$ cat src/rtl/multi_latch_sampler.sv
// Multi-sample comparator latch sequencer: synchronises CH pad pairs and runs a
// PRE/EVAL cycle VOTES times. Each channel then takes a majority decision, or is flagged undecided.
//
// state | meaning
// IDLE  | waiting for ena & start
// PRE   | latch precharge, one cycle
// EVAL  | latch evaluate, one vote taken per channel
// DONE  | decision published, valid pulse
module multi_latch_sampler #(
    parameter int CH    = 4,
    parameter int VOTES = 3
) (
    input  logic          clk,
    input  logic          rst_n,
    input  logic          ena,
    input  logic          start,
    input  logic          cont,
    input  logic [CH-1:0] vip,
    input  logic [CH-1:0] vin,
    output logic          strobe,
    output logic          busy,
    output logic          valid,
    output logic [CH-1:0] dout,
    output logic [CH-1:0] undec
);

    localparam int CW = $clog2(VOTES + 1);
    localparam logic [CW-1:0] VMAX = CW'(VOTES);
    localparam logic [CW-1:0] HALF = CW'(VOTES / 2);

    typedef enum logic [1:0] {IDLE, PRE, EVAL, DONE} state_t;

    state_t state, state_nxt;

    logic [CH-1:0] vip_s1, vip_s2, vin_s1, vin_s2;
    logic [CH-1:0][CW-1:0] ones, zeros, ones_inc, zeros_inc;
    logic [CW-1:0] samp, samp_inc;
    logic clr, count, decide;

    always_ff @(posedge clk or negedge rst_n) begin
        if (!rst_n) begin
            vip_s1 <= '0;
            vip_s2 <= '0;
            vin_s1 <= '0;
            vin_s2 <= '0;
        end else begin
            vip_s1 <= vip;
            vip_s2 <= vip_s1;
            vin_s1 <= vin;
            vin_s2 <= vin_s1;
        end
    end

    // Saturating vote counters; equal pairs (metastable sample) leave both unchanged.
    always_comb begin
        for (int i = 0; i < CH; i++) begin
            ones_inc[i]  = ones[i];
            zeros_inc[i] = zeros[i];
            if (vip_s2[i] && !vin_s2[i] && ones[i] != VMAX)
                ones_inc[i] = ones[i] + CW'(1);
            if (!vip_s2[i] && vin_s2[i] && zeros[i] != VMAX)
                zeros_inc[i] = zeros[i] + CW'(1);
        end
        samp_inc = (samp != VMAX) ? samp + CW'(1) : samp;
    end

    always_ff @(posedge clk or negedge rst_n) begin
        if (!rst_n)
            state <= IDLE;
        else
            state <= state_nxt;
    end

    always_comb begin
        state_nxt = state;
        clr       = 1'b0;
        count     = 1'b0;
        decide    = 1'b0;
        if (!ena) begin
            state_nxt = IDLE;
            clr       = 1'b1;
        end else begin
            case (state)
                IDLE: begin
                    if (start) begin
                        state_nxt = PRE;
                        clr       = 1'b1;
                    end
                end
                PRE: state_nxt = EVAL;
                EVAL: begin
                    count = 1'b1;
                    if (samp_inc < VMAX) begin
                        state_nxt = PRE;
                    end else begin
                        state_nxt = DONE;
                        decide    = 1'b1;
                    end
                end
                DONE: begin
                    clr = 1'b1;
                    if (cont)
                        state_nxt = PRE;
                    else
                        state_nxt = IDLE;
                end
                default: begin
                    state_nxt = IDLE;
                    clr       = 1'b1;
                end
            endcase
        end
    end

    always_ff @(posedge clk or negedge rst_n) begin
        if (!rst_n) begin
            ones  <= '0;
            zeros <= '0;
            samp  <= '0;
        end else if (clr) begin
            ones  <= '0;
            zeros <= '0;
            samp  <= '0;
        end else if (count) begin
            ones  <= ones_inc;
            zeros <= zeros_inc;
            samp  <= samp_inc;
        end
    end

    // The decision includes the vote taken on the final EVAL edge itself.
    always_ff @(posedge clk or negedge rst_n) begin
        if (!rst_n) begin
            dout  <= '0;
            undec <= '1;
        end else if (decide) begin
            for (int i = 0; i < CH; i++) begin
                dout[i]  <= (ones_inc[i] > HALF);
                undec[i] <= (ones_inc[i] <= HALF) && (zeros_inc[i] <= HALF);
            end
        end
    end

    // Status outputs are flops loaded from the next state, so they track state without decode glitches.
    always_ff @(posedge clk or negedge rst_n) begin
        if (!rst_n) begin
            strobe <= 1'b0;
            busy   <= 1'b0;
            valid  <= 1'b0;
        end else begin
            strobe <= (state_nxt == EVAL);
            busy   <= (state_nxt == PRE) || (state_nxt == EVAL);
            valid  <= (state_nxt == DONE);
        end
    end

endmodule
$ cat config.mk
export PLATFORM = ihp-sg13g2
export DESIGN_NAME = multi_latch_sampler
export DESIGN_NICKNAME = d
export VERILOG_FILES = /design/src/rtl/multi_latch_sampler.sv
export SDC_FILE = /design/constraint.sdc
export NUM_CORES = 1
export LEC_CHECK = 0
export BUFFER_PORTS_ARGS = -buffer_cell sg13g2_buf_2
export CAP_MARGIN = 20
export CELL_PAD_IN_SITES_DETAIL_PLACEMENT = 0
export CELL_PAD_IN_SITES_GLOBAL_PLACEMENT = 1
export CORE_AREA = 30 30 138 109
export DETAILED_ROUTE_END_ITERATION = 7
export DIE_AREA = 0 0 168 139
export HOLD_SLACK_MARGIN = 0.15
export PLACE_DENSITY = 0.77
export SLEW_MARGIN = 20
export SYNTH_ARGS = -nofsm -noshare
export SYNTH_HDL_FRONTEND = slang
export SYNTH_SLANG_ARGS = --single-unit
$ cat constraint.sdc
create_clock -name clk -period 0.85 [get_ports clk]
set_clock_uncertainty 0.15 [all_clocks]
set_input_delay 0.1275 -clock clk [delete_from_list [all_inputs] [get_ports clk]]
set_output_delay 0.1275 -clock clk [all_outputs]
set_load 0.05 [all_outputs]
==> impl_metrics.csv, run 1 <==
group,metric,value,unit
power,powerDensity,973,nW/um2
critical_path,cp-start-kind,"flop",
placement,place_congestion,0.494,
finish,final_design_area_no_fill,4830,um2
global_route,globalRoute.totalOverflow,0,
cts,cts_max_path_buffers,2,
placement,placement.cell_area,3770,um2
critical_path,worst-setup-path-type,"flop to flop",
critical_path,worst_setup_path_end_kind,"flop",
critical_path,critPathRequiredTime,0.80,ns
drt,avgRoutedWirePerCell,25.2,um
finish,num-fill-cells,402,
synth,synth.net_count,172,
finish,final_layout_size_suffix_gt1_frac,0.394,
finish,flow.area_growth_from_synthesis,45.1,%
critical_path,crit_path_max_fanout,4,
drt,detail_route.vias_per_cell,5.79,
sta,hold_viol_final,0,
critical_path,r2r_setup_slack,-0.23,ns
global_route,initial_antenna_violation_count,0,
drt,post-route-drc-count,0,
synth,post_synth_instance_area,3330,um2
global_route,grt_pass1_wl,9300,um
run,cap_viol_max_count,0,
sta,timing.fmax,930,MHz
sta,finalCritPeriodShare,1.27,
outcome,violations,"setup timing",
sta,slew_headroom,0.908,
drt,vias,1441,
cts,cts_tree,"built",
synth,synth_cell_types,21,
floorplan,fp.dieArea,23400,um2
hold_path,hp-class,"input port to flop",
synth,post_synth_inst_count,159,
critical_path,worst_r2r_path_depth,6,
power,max-vdd-ir-drop,7.59,mV
synth,ys_warns,1,
synth,synth_top_cell_area_share,0.692,
floorplan,core.rowCount,20,
hold_path,hold_path_startpoint,"ena",
sta,finalWorstPathRequiredPeriod,1.08,ns
synth,synth.ff_latch_count,47,
drt,drt_iter0_drc,65,
critical_path,crit_arrival,1.03,ns
cts,worstSkewPairLatency,0.23,ns
floorplan,die_h,139,um
synth,postSynthAreaPerCell,20.9,um2
floorplan,io_pins,24,
finish,num-nets-final,263,
critical_path,critical_path.reg2reg.startpoint,"state[0]$_DFF_PN0_",
global_route,grtUsageTotal,0.0356,
power,p_leak,250,nW
cts,cts.sink_count,47,
sta,finalWorstSetupSlack,-0.225,ns
synth,synthTopCellsByArea,"sg13g2_dfrbpq_1 (69%), sg13g2_a21oi_1 (5.7%), sg13g2_nor3_1 (3.5%)",
finish,finish.utilization,0.594,
placement,place.detailed.hpwl,4130,um
cts,tritoncts.num_buffers,9,
sta,slew_violations,0,
cts,clockRootBuffer,"sg13g2_buf_4",
finish,antenna_cells_inserted,0,
drt,route.antenna.remaining_nets,0,
global_route,maximum_number_of_pins_on_one_net_before_global_route_repair,9,
outcome,status,"complete, but fails checks",
cts,path_clk_slew,0.04,ns
hold_path,hold_end,"state[0]$_DFF_PN0_",
synth,synth_largest_area_cell,"sg13g2_dfrbpq_1",
synth,synth_seq_area_share,0.692,
floorplan,placeable_core_region,8130,um2
drt,total_routed_wirelength,6280,um
floorplan,taps,0,
cts,cts_max_level,3,
sta,timing_worst_slew_pin_value,0.230,ns
sta,pins_over_their_fanout_limit,0,
global_route,first_global_vias,1484,
placement,port-buffer-count,23,
drt,number_of_iterations_in_the_first_detailed_routing_pass,4,
hold_path,hold_path_depth,4,
sta,final_setup_violation_count,52,
floorplan,die_width,168,um
critical_path,r2r_end,"zeros[3]$_DFFE_PN0P_",
sta,rsz0062_at_grt,"yes",
floorplan,initial_utilization,0.409,
==> where the power goes <==
group	switching, mW	total, mW	internal, mW
sequential	0.0527	3.17	3.11
clock	0.459	0.852	0.392
combinational	0.316	0.678	0.362
==> stage by stage <==
stage                     TNS, ns  cells  power [mW]  setup WS, ns  hold slack (ns)
after floorplan            -0.540    159        3.42       -0.0524          0.00973
after global placement      -3.99    206        3.58        -0.183           0.0348
after global routing       -10.11    249        4.85        -0.291           0.0599
after CTS                   -6.27    241        4.63        -0.193         -0.00907
final                       -8.24    249        4.70        -0.225           0.0750
after detailed placement    -5.19    206        3.60        -0.250           0.0342
==> registers in the layout, indices dropped and copies added, names as in the netlist <==
register and cells:
valid 1, vin_s2 4, strobe 1, zeros 8, state 2, samp 2
vin_s1 4, dout 4, vip_s2 4, busy 1, vip_s1 4, undec 4
ones 8
==> timing repair <==
item,CTS,global route
gates cloned,0,0
pin swaps,10,17
setup buffers,6,7
hold buffers,19,1
hold endpoints to repair,56,27
endpoints found under the setup margin,39,54
resized for setup,48,31
==> per-layer routing <==
metal | GRT usage | wire length, um | up-vias
Metal1 | - | - | 762
Metal2 | 0.0871 | 3610 | 644
Metal3 | 0.0584 | 2470 | 35
Metal4 | 0 | 203 | 0
Metal5 | 0 | 0 | -
==> worst max-delay path, stage by stage, from the launching register on <==
cell and delay (ns):
sg13g2_dfrbpq_2 0.19, sg13g2_buf_2 0.08, sg13g2_o21ai_1 0.09, sg13g2_buf_4 0.14, sg13g2_buf_8 0.08, sg13g2_nand3_1 0.10
sg13g2_a21oi_1 0.12
==> synthesized netlist by cell type <==
library cell / n
sg13g2_nor2_1: 9
sg13g2_inv_1: 15
sg13g2_nor3_1: 13
sg13g2_nand4_1: 1
sg13g2_and2_1: 3
sg13g2_or2_1: 2
sg13g2_buf_4: 4
sg13g2_nand3_1: 8
sg13g2_a21oi_1: 21
sg13g2_inv_2: 1
sg13g2_o21ai_1: 4
sg13g2_mux2_1: 1
sg13g2_a22oi_1: 7
sg13g2_nand3b_1: 1
sg13g2_buf_8: 1
sg13g2_nand2_1: 5
sg13g2_and4_1: 4
sg13g2_a21o_1: 1
sg13g2_dfrbpq_1: 47
sg13g2_nor2b_1: 10
sg13g2_buf_2: 1
==> how the worst max path moves through the flow <==
stage                        from                    to  slack [ns]  cells after the start
6_report       state[0]$_DFF_PN0_  zeros[3]$_DFFE_PN0P_       -0.23                      6
5_1_grt        state[0]$_DFF_PN0_  zeros[3]$_DFFE_PN0P_       -0.29                      6
4_1_cts        state[0]$_DFF_PN0_   dout[3]$_DFFE_PN0P_       -0.19                      6
3_5_place_dp                start  zeros[6]$_DFFE_PN0P_       -0.25                      6
3_3_place_gp                start  zeros[4]$_DFFE_PN0P_       -0.18                      6
2_1_floorplan  state[0]$_DFF_PN0_        busy$_DFF_PN0_       -0.05                      4
==> placed cells by master (no fill, tap or decap), drive strengths merged <==
cell type	instances
nand2	5
nand3	8
inv	17
a21oi	21
dlygate4sd2	1
o21ai	4
nand3b	1
and2	3
and4	4
dlygate4sd3	19
a22oi	7
buf	75
or2	2
nor3	13
a21o	1
dfrbpq	47
nor2	9
mux2	1
nand4	1
nor2b	10
==> kinds of logic (layout without fill, tap and decap cells) <==
| kind of cell | after synthesis | in the layout | share of synthesized area |
|---|---|---|---|
| AND/OR/NAND/NOR | 56 | 56 | 0.153 |
| flip-flops | 47 | 47 | 0.692 |
| AO/OA/AOI/OAI | 33 | 33 | 0.0949 |
| buffers and inverters | 22 | 112 | 0.0540 |
| multiplexers | 1 | 1 | 0.00546 |
==> cell type report <==
cell class / instances / area [um2] / area share
Timing Repair Buffer: 86 / 1280 / 0.264
Clock inverter: 1 / 5.44 / 0.00113
Multi-Input combinational cell: 90 / 1000 / 0.207
Clock buffer: 9 / 131 / 0.0271
Sequential cell: 47 / 2320 / 0.480
Inverter: 16 / 98.0 / 0.0203
Power figures use the tool's default switching activity.
==> run 2: changes to the inputs <==
Settings changed: CORE_AREA 30 30 138 109 to 18 18 125 96, CTS_BUF_LIST set to sg13g2_buf_8, DIE_AREA 0 0 168 139 to 0 0 143 114, PLACE_DENSITY 0.77 to 0.79, RECOVER_POWER set to 50.
==> run 2 against run 1 <==
  * The flow still finishes with violations (setup timing)
  * Power grew 5.6%
  * Register-to-register slack gained 0.09 ns
  * Cell area shrank 6.6%
  * Count of clock-buffer cells in the layout is the same
  * Clock power grew 51%
  * Critical endpoint is now vip_s1[0]$_DFF_PN0_
==> impl_metrics.csv, run 2 (same netlist as run 1, synthesis figures left out) <==
group,metric,value,unit
power,max-vdd-ir-drop,16.3,mV
floorplan,taps,0,
drt,vias,1305,
power,pwr-share-clk,0.261,
global_route,globalRoute.totalOverflow,0,
power,power_switching_share,0.168,
finish,num-nets-final,255,
finish,antenna_cells_inserted,0,
drt,total_routed_wirelength,4970,um
run,cap_viol_max_count,0,
hold_path,hp-class,"input port to flop",
placement,place.detailed.hpwl,3540,um
finish,flow.area_growth_from_synthesis,35.6,%
placement,place_congestion,0.472,
sta,hold_viol_final,0,
critical_path,worst_setup_path_end_kind,"async pin",
drt,detail_route.vias_per_cell,5.41,
global_route,initial_antenna_violation_count,0,
drt,avgRoutedWirePerCell,20.6,um
floorplan,placeable_core_region,8060,um2
critical_path,crit_arrival,0.89,ns
outcome,status,"complete, but fails checks",
power,comb_power_share,0.101,
power,cell_internal_pwr,4.13,mW
floorplan,core.rowCount,20,
sta,timing.fmax,995,MHz
drt,number_of_iterations_in_the_first_detailed_routing_pass,4,
drt,metal3RoutedLength,2170,um
power,powerDensity,1100,nW/um2
global_route,first_global_vias,1373,
floorplan,die_width,143,um
sta,slew_headroom,0.905,
sta,finalWorstSetupSlack,-0.155,ns
cts,cts_max_level,3,
finish,final_layout_size_suffix_gt1_frac,0.311,
floorplan,die_h,114,um
sta,finalWorstPathRequiredPeriod,1.01,ns
cts,cts_max_path_buffers,2,
sta,fin_worst_hold_slack,0.000218,ns
placement,port-buffer-count,23,
critical_path,worst_r2r_path_depth,6,
sta,finalCritPeriodShare,1.18,
power,power.net_switching,0.831,mW
critical_path,cp-start-kind,"input port",
drt,drt_iter0_drc,38,
drt,wl_metal2,2770,um
critical_path,worst-setup-path-type,"input port to async pin",
finish,reg.largest.list,"ones x8, zeros x8",
sta,rsz0062_at_grt,"yes",
drt,post-route-drc-count,0,
floorplan,initial_utilization,0.413,
power,p_leak,256,nW
floorplan,fp.dieArea,16300,um2
hold_path,hold_path_depth,2,
critical_path,crit_path_max_fanout,8,
cts,tritoncts.num_buffers,9,
cts,path_clk_slew,0.03,ns
outcome,violations,"setup timing",
power,post-layout-total-power,4.96,mW
finish,final_design_area_no_fill,4510,um2
floorplan,io_pins,24,
sta,final_setup_violation_count,66,
global_route,grtUsageTotal,0.0460,
cts,worstSkewPairLatency,0.17,ns
power,power.sequential.fraction,0.637,
sta,timing_worst_slew_pin_value,0.237,ns
global_route,grt_pass1_wl,8010,um
cts,cts.sink_count,47,
finish,num-fill-cells,422,
drt,route.antenna.remaining_nets,0,
finish,final_cell_mix,"sg13g2_dfrbpq_1 (45), sg13g2_buf_2 (30), sg13g2_buf_1 (18), sg13g2_buf_8 (17), sg13g2_dlygate4sd3_1 (17)",
sta,slew_violations,0,
cts,clockRootBuffer,"sg13g2_buf_8",
critical_path,critPathRequiredTime,0.73,ns
cts,cts_tree,"built",
finish,most_common_library_cell_in_the_layout_ignoring_fill_and_taps,"sg13g2_dfrbpq_1",
drt,route.metal4.wl,23,um
sta,pins_over_their_fanout_limit,0,
placement,placement.cell_area,3830,um2
global_route,maximum_number_of_pins_on_one_net_before_global_route_repair,9,
finish,finish.utilization,0.560,
==> run 2: cell count changes in the layout (fill, tap and decap cells not counted), sizes merged <==
cell / before / now
dlygate4sd3: 19 / 17
buf: 75 / 70
dlygate4sd2: 1 / 0
==> run 2: timing repair <==
action	4_1_cts	5_1_grt
hold buffers	16	1
resized for setup	14	17
pin swaps	11	9
setup buffers	5	2
setup endpoints to repair	28	31
endpoints found under the hold margin	36	16
==> run 2: through the flow <==
stage	setup TNS, ns	instances	setup WS (ns)
2_1_floorplan	-0.540	159	-0.0524
3_3_place_gp	-2.84	208	-0.140
3_5_place_dp	-3.16	208	-0.175
4_1_cts	-3.11	238	-0.144
5_1_grt	-10.15	241	-0.225
6_report	-6.57	241	-0.155
==> run 2: routing by layer <==
metal,up-vias,GRT usage,part of all wire
Metal5,-,0,0
Metal4,0,0,0.0046
Metal3,8,0.0782,0.44
Metal2,548,0.109,0.56
Metal1,749,-,-
==> run 2: final timing paths <==
path                                          start             endpoint  slack, ns
worst max-delay path                          rst_n  vip_s1[0]$_DFF_PN0_      -0.16
worst min-delay path                            ena   state[0]$_DFF_PN0_     0.0002
worst max register to register   state[1]$_DFF_PN0_  samp[0]$_DFFE_PN0P_      -0.14
worst min register to register  dout[1]$_DFFE_PN0P_  dout[1]$_DFFE_PN0P_       0.14
max in group clk                 state[1]$_DFF_PN0_  samp[0]$_DFFE_PN0P_      -0.14
min in group asynchronous                     rst_n  vin_s2[3]$_DFF_PN0_       0.18
==> run 2: critical path, cell delays in order <==
cell	delay, ns
sg13g2_buf_1	0.06
sg13g2_dlygate4sd3_1	0.46
sg13g2_buf_8	0.13
sg13g2_buf_1	0.11
==> run 2: layout make-up <==
type                       count  area (um2)  share of cell area
inverter                      16        94.3              0.0209
timing repair buffer          78         942               0.209
multi-input combinational     90         949               0.210
clock inverter                 1        5.44             0.00121
sequential                    47        2310               0.511
clock buffer                   9         212              0.0471
==> run 2: power groups by stage <==
stage          logic, mW  clock network [mW]  registers [mW]
2_1_floorplan      0.188                   0            3.23
3_3_place_gp       0.418                   0            3.18
3_5_place_dp       0.425                   0            3.18
4_1_cts            0.485                1.33            3.16
5_1_grt            0.545                1.40            3.17
6_report           0.503                1.29            3.16
==> run 3: changes to the inputs <==
Settings changed: SETUP_SLACK_MARGIN set to 0.02.
==> run 3 against run 2 <==
  * The flow finishes with violations (hold timing, setup timing)
  * Cell count unchanged
  * Cell area up 0.12%
  * Power up 0.18%
  * Hold slack worse by 0.0012 ns
  * Sequential cell count unchanged
  * Worst setup slack worse by 0.0059 ns
  * Combinational power up 2%
  * Wire length up 1.4%
  * Sequential share of layout area about the same
  * First-iteration DRC count rose to 4.1 times the previous value
  * Die area unchanged
  * Critical path depth unchanged
  * Critical path type unchanged
  * Critical endpoint is now zeros[0]$_DFFE_PN0P_
  * Largest power group unchanged
  * Highest routed layer unchanged
==> impl_metrics.csv, run 3 (same netlist as run 1, synthesis figures left out) <==
group,metric,value,unit
outcome,status,"complete, but fails checks",
outcome,violations,"hold timing, setup timing",
placement,dp.cells,207,
drt,post-route-drc-count,0,
cts,worstSkewPairLatency,0.17,ns
cts,path_clk_slew,0.03,ns
sta,fin_worst_hold_slack,-0.000962,ns
drt,vias,1327,
floorplan,die_width,143,um
sta,final_setup_violation_count,64,
critical_path,cp-start-kind,"input port",
finish,final_design_area_no_fill,4510,um2
critical_path,r2r_setup_slack,-0.14,ns
global_route,globalRoute.totalOverflow,0,
placement,place_congestion,0.473,
finish,regArea,2310,um2
finish,antenna_cells_inserted,0,
finish,finish.cell_count_without_fillers,241,
cts,cts.sink_count,47,
sta,finalWorstPathRequiredPeriod,1.01,ns
sta,hold_viol_final,1,
floorplan,core.rowCount,20,
placement,place.detailed.hpwl,3520,um
floorplan,initial_utilization,0.413,
critical_path,worst_setup_path_end_kind,"async pin",
floorplan,io_pins,24,
cts,cts_max_level,3,
finish,num-nets-final,255,
placement,placement.cell_area,3760,um2
sta,rsz0062_at_grt,"yes",
finish,num-fill-cells,423,
finish,final_layout_size_suffix_gt1_frac,0.311,
finish,reg.largest.list,"ones x8, zeros x8",
sta,timing_worst_slew_pin_value,0.207,ns
drt,detail_route.vias_per_cell,5.51,
drt,avgRoutedWirePerCell,20.9,um
drt,route.antenna.remaining_nets,0,
drt,drt_iter0_drc,157,
floorplan,taps,0,
finish,most_common_library_cell_in_the_layout_ignoring_fill_and_taps,"sg13g2_dfrbpq_1",
sta,timing.fmax,989,MHz
power,powerDensity,1100,nW/um2
global_route,grt_pass1_wl,8300,um
global_route,grtUsageTotal,0.0472,
sta,setup_tns_final,-7.36,ns
critical_path,crit_path_max_fanout,8,
sta,finalCritPeriodShare,1.19,
sta,pins_over_their_fanout_limit,0,
cts,cts_max_path_buffers,2,
global_route,metal2_usage,0.113,
cts,clockRootBuffer,"sg13g2_buf_8",
power,p_leak,257,nW
power,max-vdd-ir-drop,14.6,mV
global_route,use_metal4,0,
global_route,globalRoute.busiestLayer,"Metal2",
floorplan,die_h,114,um
placement,port-buffer-count,23,
finish,flow.area_growth_from_synthesis,35.7,%
global_route,initial_antenna_violation_count,0,
drt,number_of_iterations_in_the_first_detailed_routing_pass,4,
floorplan,fp.dieArea,16300,um2
drt,route.metal4.wl,23,um
sta,finalWorstSetupSlack,-0.161,ns
floorplan,placeable_core_region,8060,um2
critical_path,worst-setup-path-type,"input port to async pin",
finish,finish.utilization,0.560,
placement,pre_cts_slack,-0.179,ns
global_route,first_global_vias,1445,
critical_path,crit_arrival,0.90,ns
drt,wl_metal2,2770,um
sta,slew_headroom,0.918,
drt,total_routed_wirelength,5040,um
drt,metal3RoutedLength,2250,um
cts,cts_tree,"built",
global_route,metal3_usage_grt,0.0798,
finish,area_of_the_multi_input_gates,962,um2
cts,tritoncts.num_buffers,9,
global_route,maximum_number_of_pins_on_one_net_before_global_route_repair,9,
critical_path,critPathRequiredTime,0.74,ns
sta,slew_violations,0,
run,cap_viol_max_count,0,
finish,final_cell_mix,"sg13g2_dfrbpq_1 (44), sg13g2_buf_2 (29), sg13g2_buf_1 (20), sg13g2_buf_8 (17), sg13g2_dlygate4sd3_1 (17)",
power,post-layout-total-power,4.97,mW
hold_path,hp-class,"input port to flop",
## run 3: changes by cell type in the layout (fill, tap and decap cells not counted), moves of 2 or more
cell            change
sg13g2_nor2b_2      -2
sg13g2_nor3_2       +3
sg13g2_buf_1        +2
sg13g2_nor2b_1      +2
sg13g2_nor3_1       -3
## run 3: area by class of cell
cell class,instances,share of cell area
timing repair buffer,78,0.207
clock buffer,9,0.0470
inverter,16,0.0209
clock inverter,1,0.00121
multi-input combinational,90,0.213
sequential,47,0.511
## run 3: worst paths after layout
path / endpoint / cells after the start / start
worst max-delay path: zeros[0]$_DFFE_PN0P_ / 4 / rst_n
worst min-delay path: state[0]$_DFF_PN0_ / 2 / ena
worst max register to register: ones[2]$_DFFE_PN0P_ / 4 / state[0]$_DFF_PN0_
worst min register to register: dout[1]$_DFFE_PN0P_ / 2 / dout[1]$_DFFE_PN0P_
max in group clk: ones[2]$_DFFE_PN0P_ / 4 / state[0]$_DFF_PN0_
min in group asynchronous: vip_s1[3]$_DFF_PN0_ / 2 / rst_n
## run 3: layer usage
| layer | vias up | share of wire |
|---|---|---|
| Metal1 | 746 | - |
| Metal2 | 574 | 0.55 |
| Metal3 | 7 | 0.45 |
| Metal4 | 0 | 0.0046 |
| Metal5 | - | 0 |
## run 3: repair_timing
| action | CTS | global route |
|---|---|---|
| setup buffers | 4 | 4 |
| gates resized for setup | 17 | 18 |
| pin swaps | 12 | 5 |
| hold buffers | 16 | 1 |
| endpoints found under the hold margin | 37 | 17 |
| setup endpoints to repair | 29 | 34 |
## run 3: worst max-delay path, stage by stage
cell	delay [ns]
sg13g2_buf_2	0.06
sg13g2_dlygate4sd3_1	0.47
sg13g2_buf_8	0.13
sg13g2_buf_2	0.11
## run 3: power breakdown
group	internal, mW	total [mW]	switching (mW)
clock network	0.780	1.30	0.515
registers	3.12	3.16	0.0397
logic	0.234	0.514	0.280
total	4.13	4.97	0.834
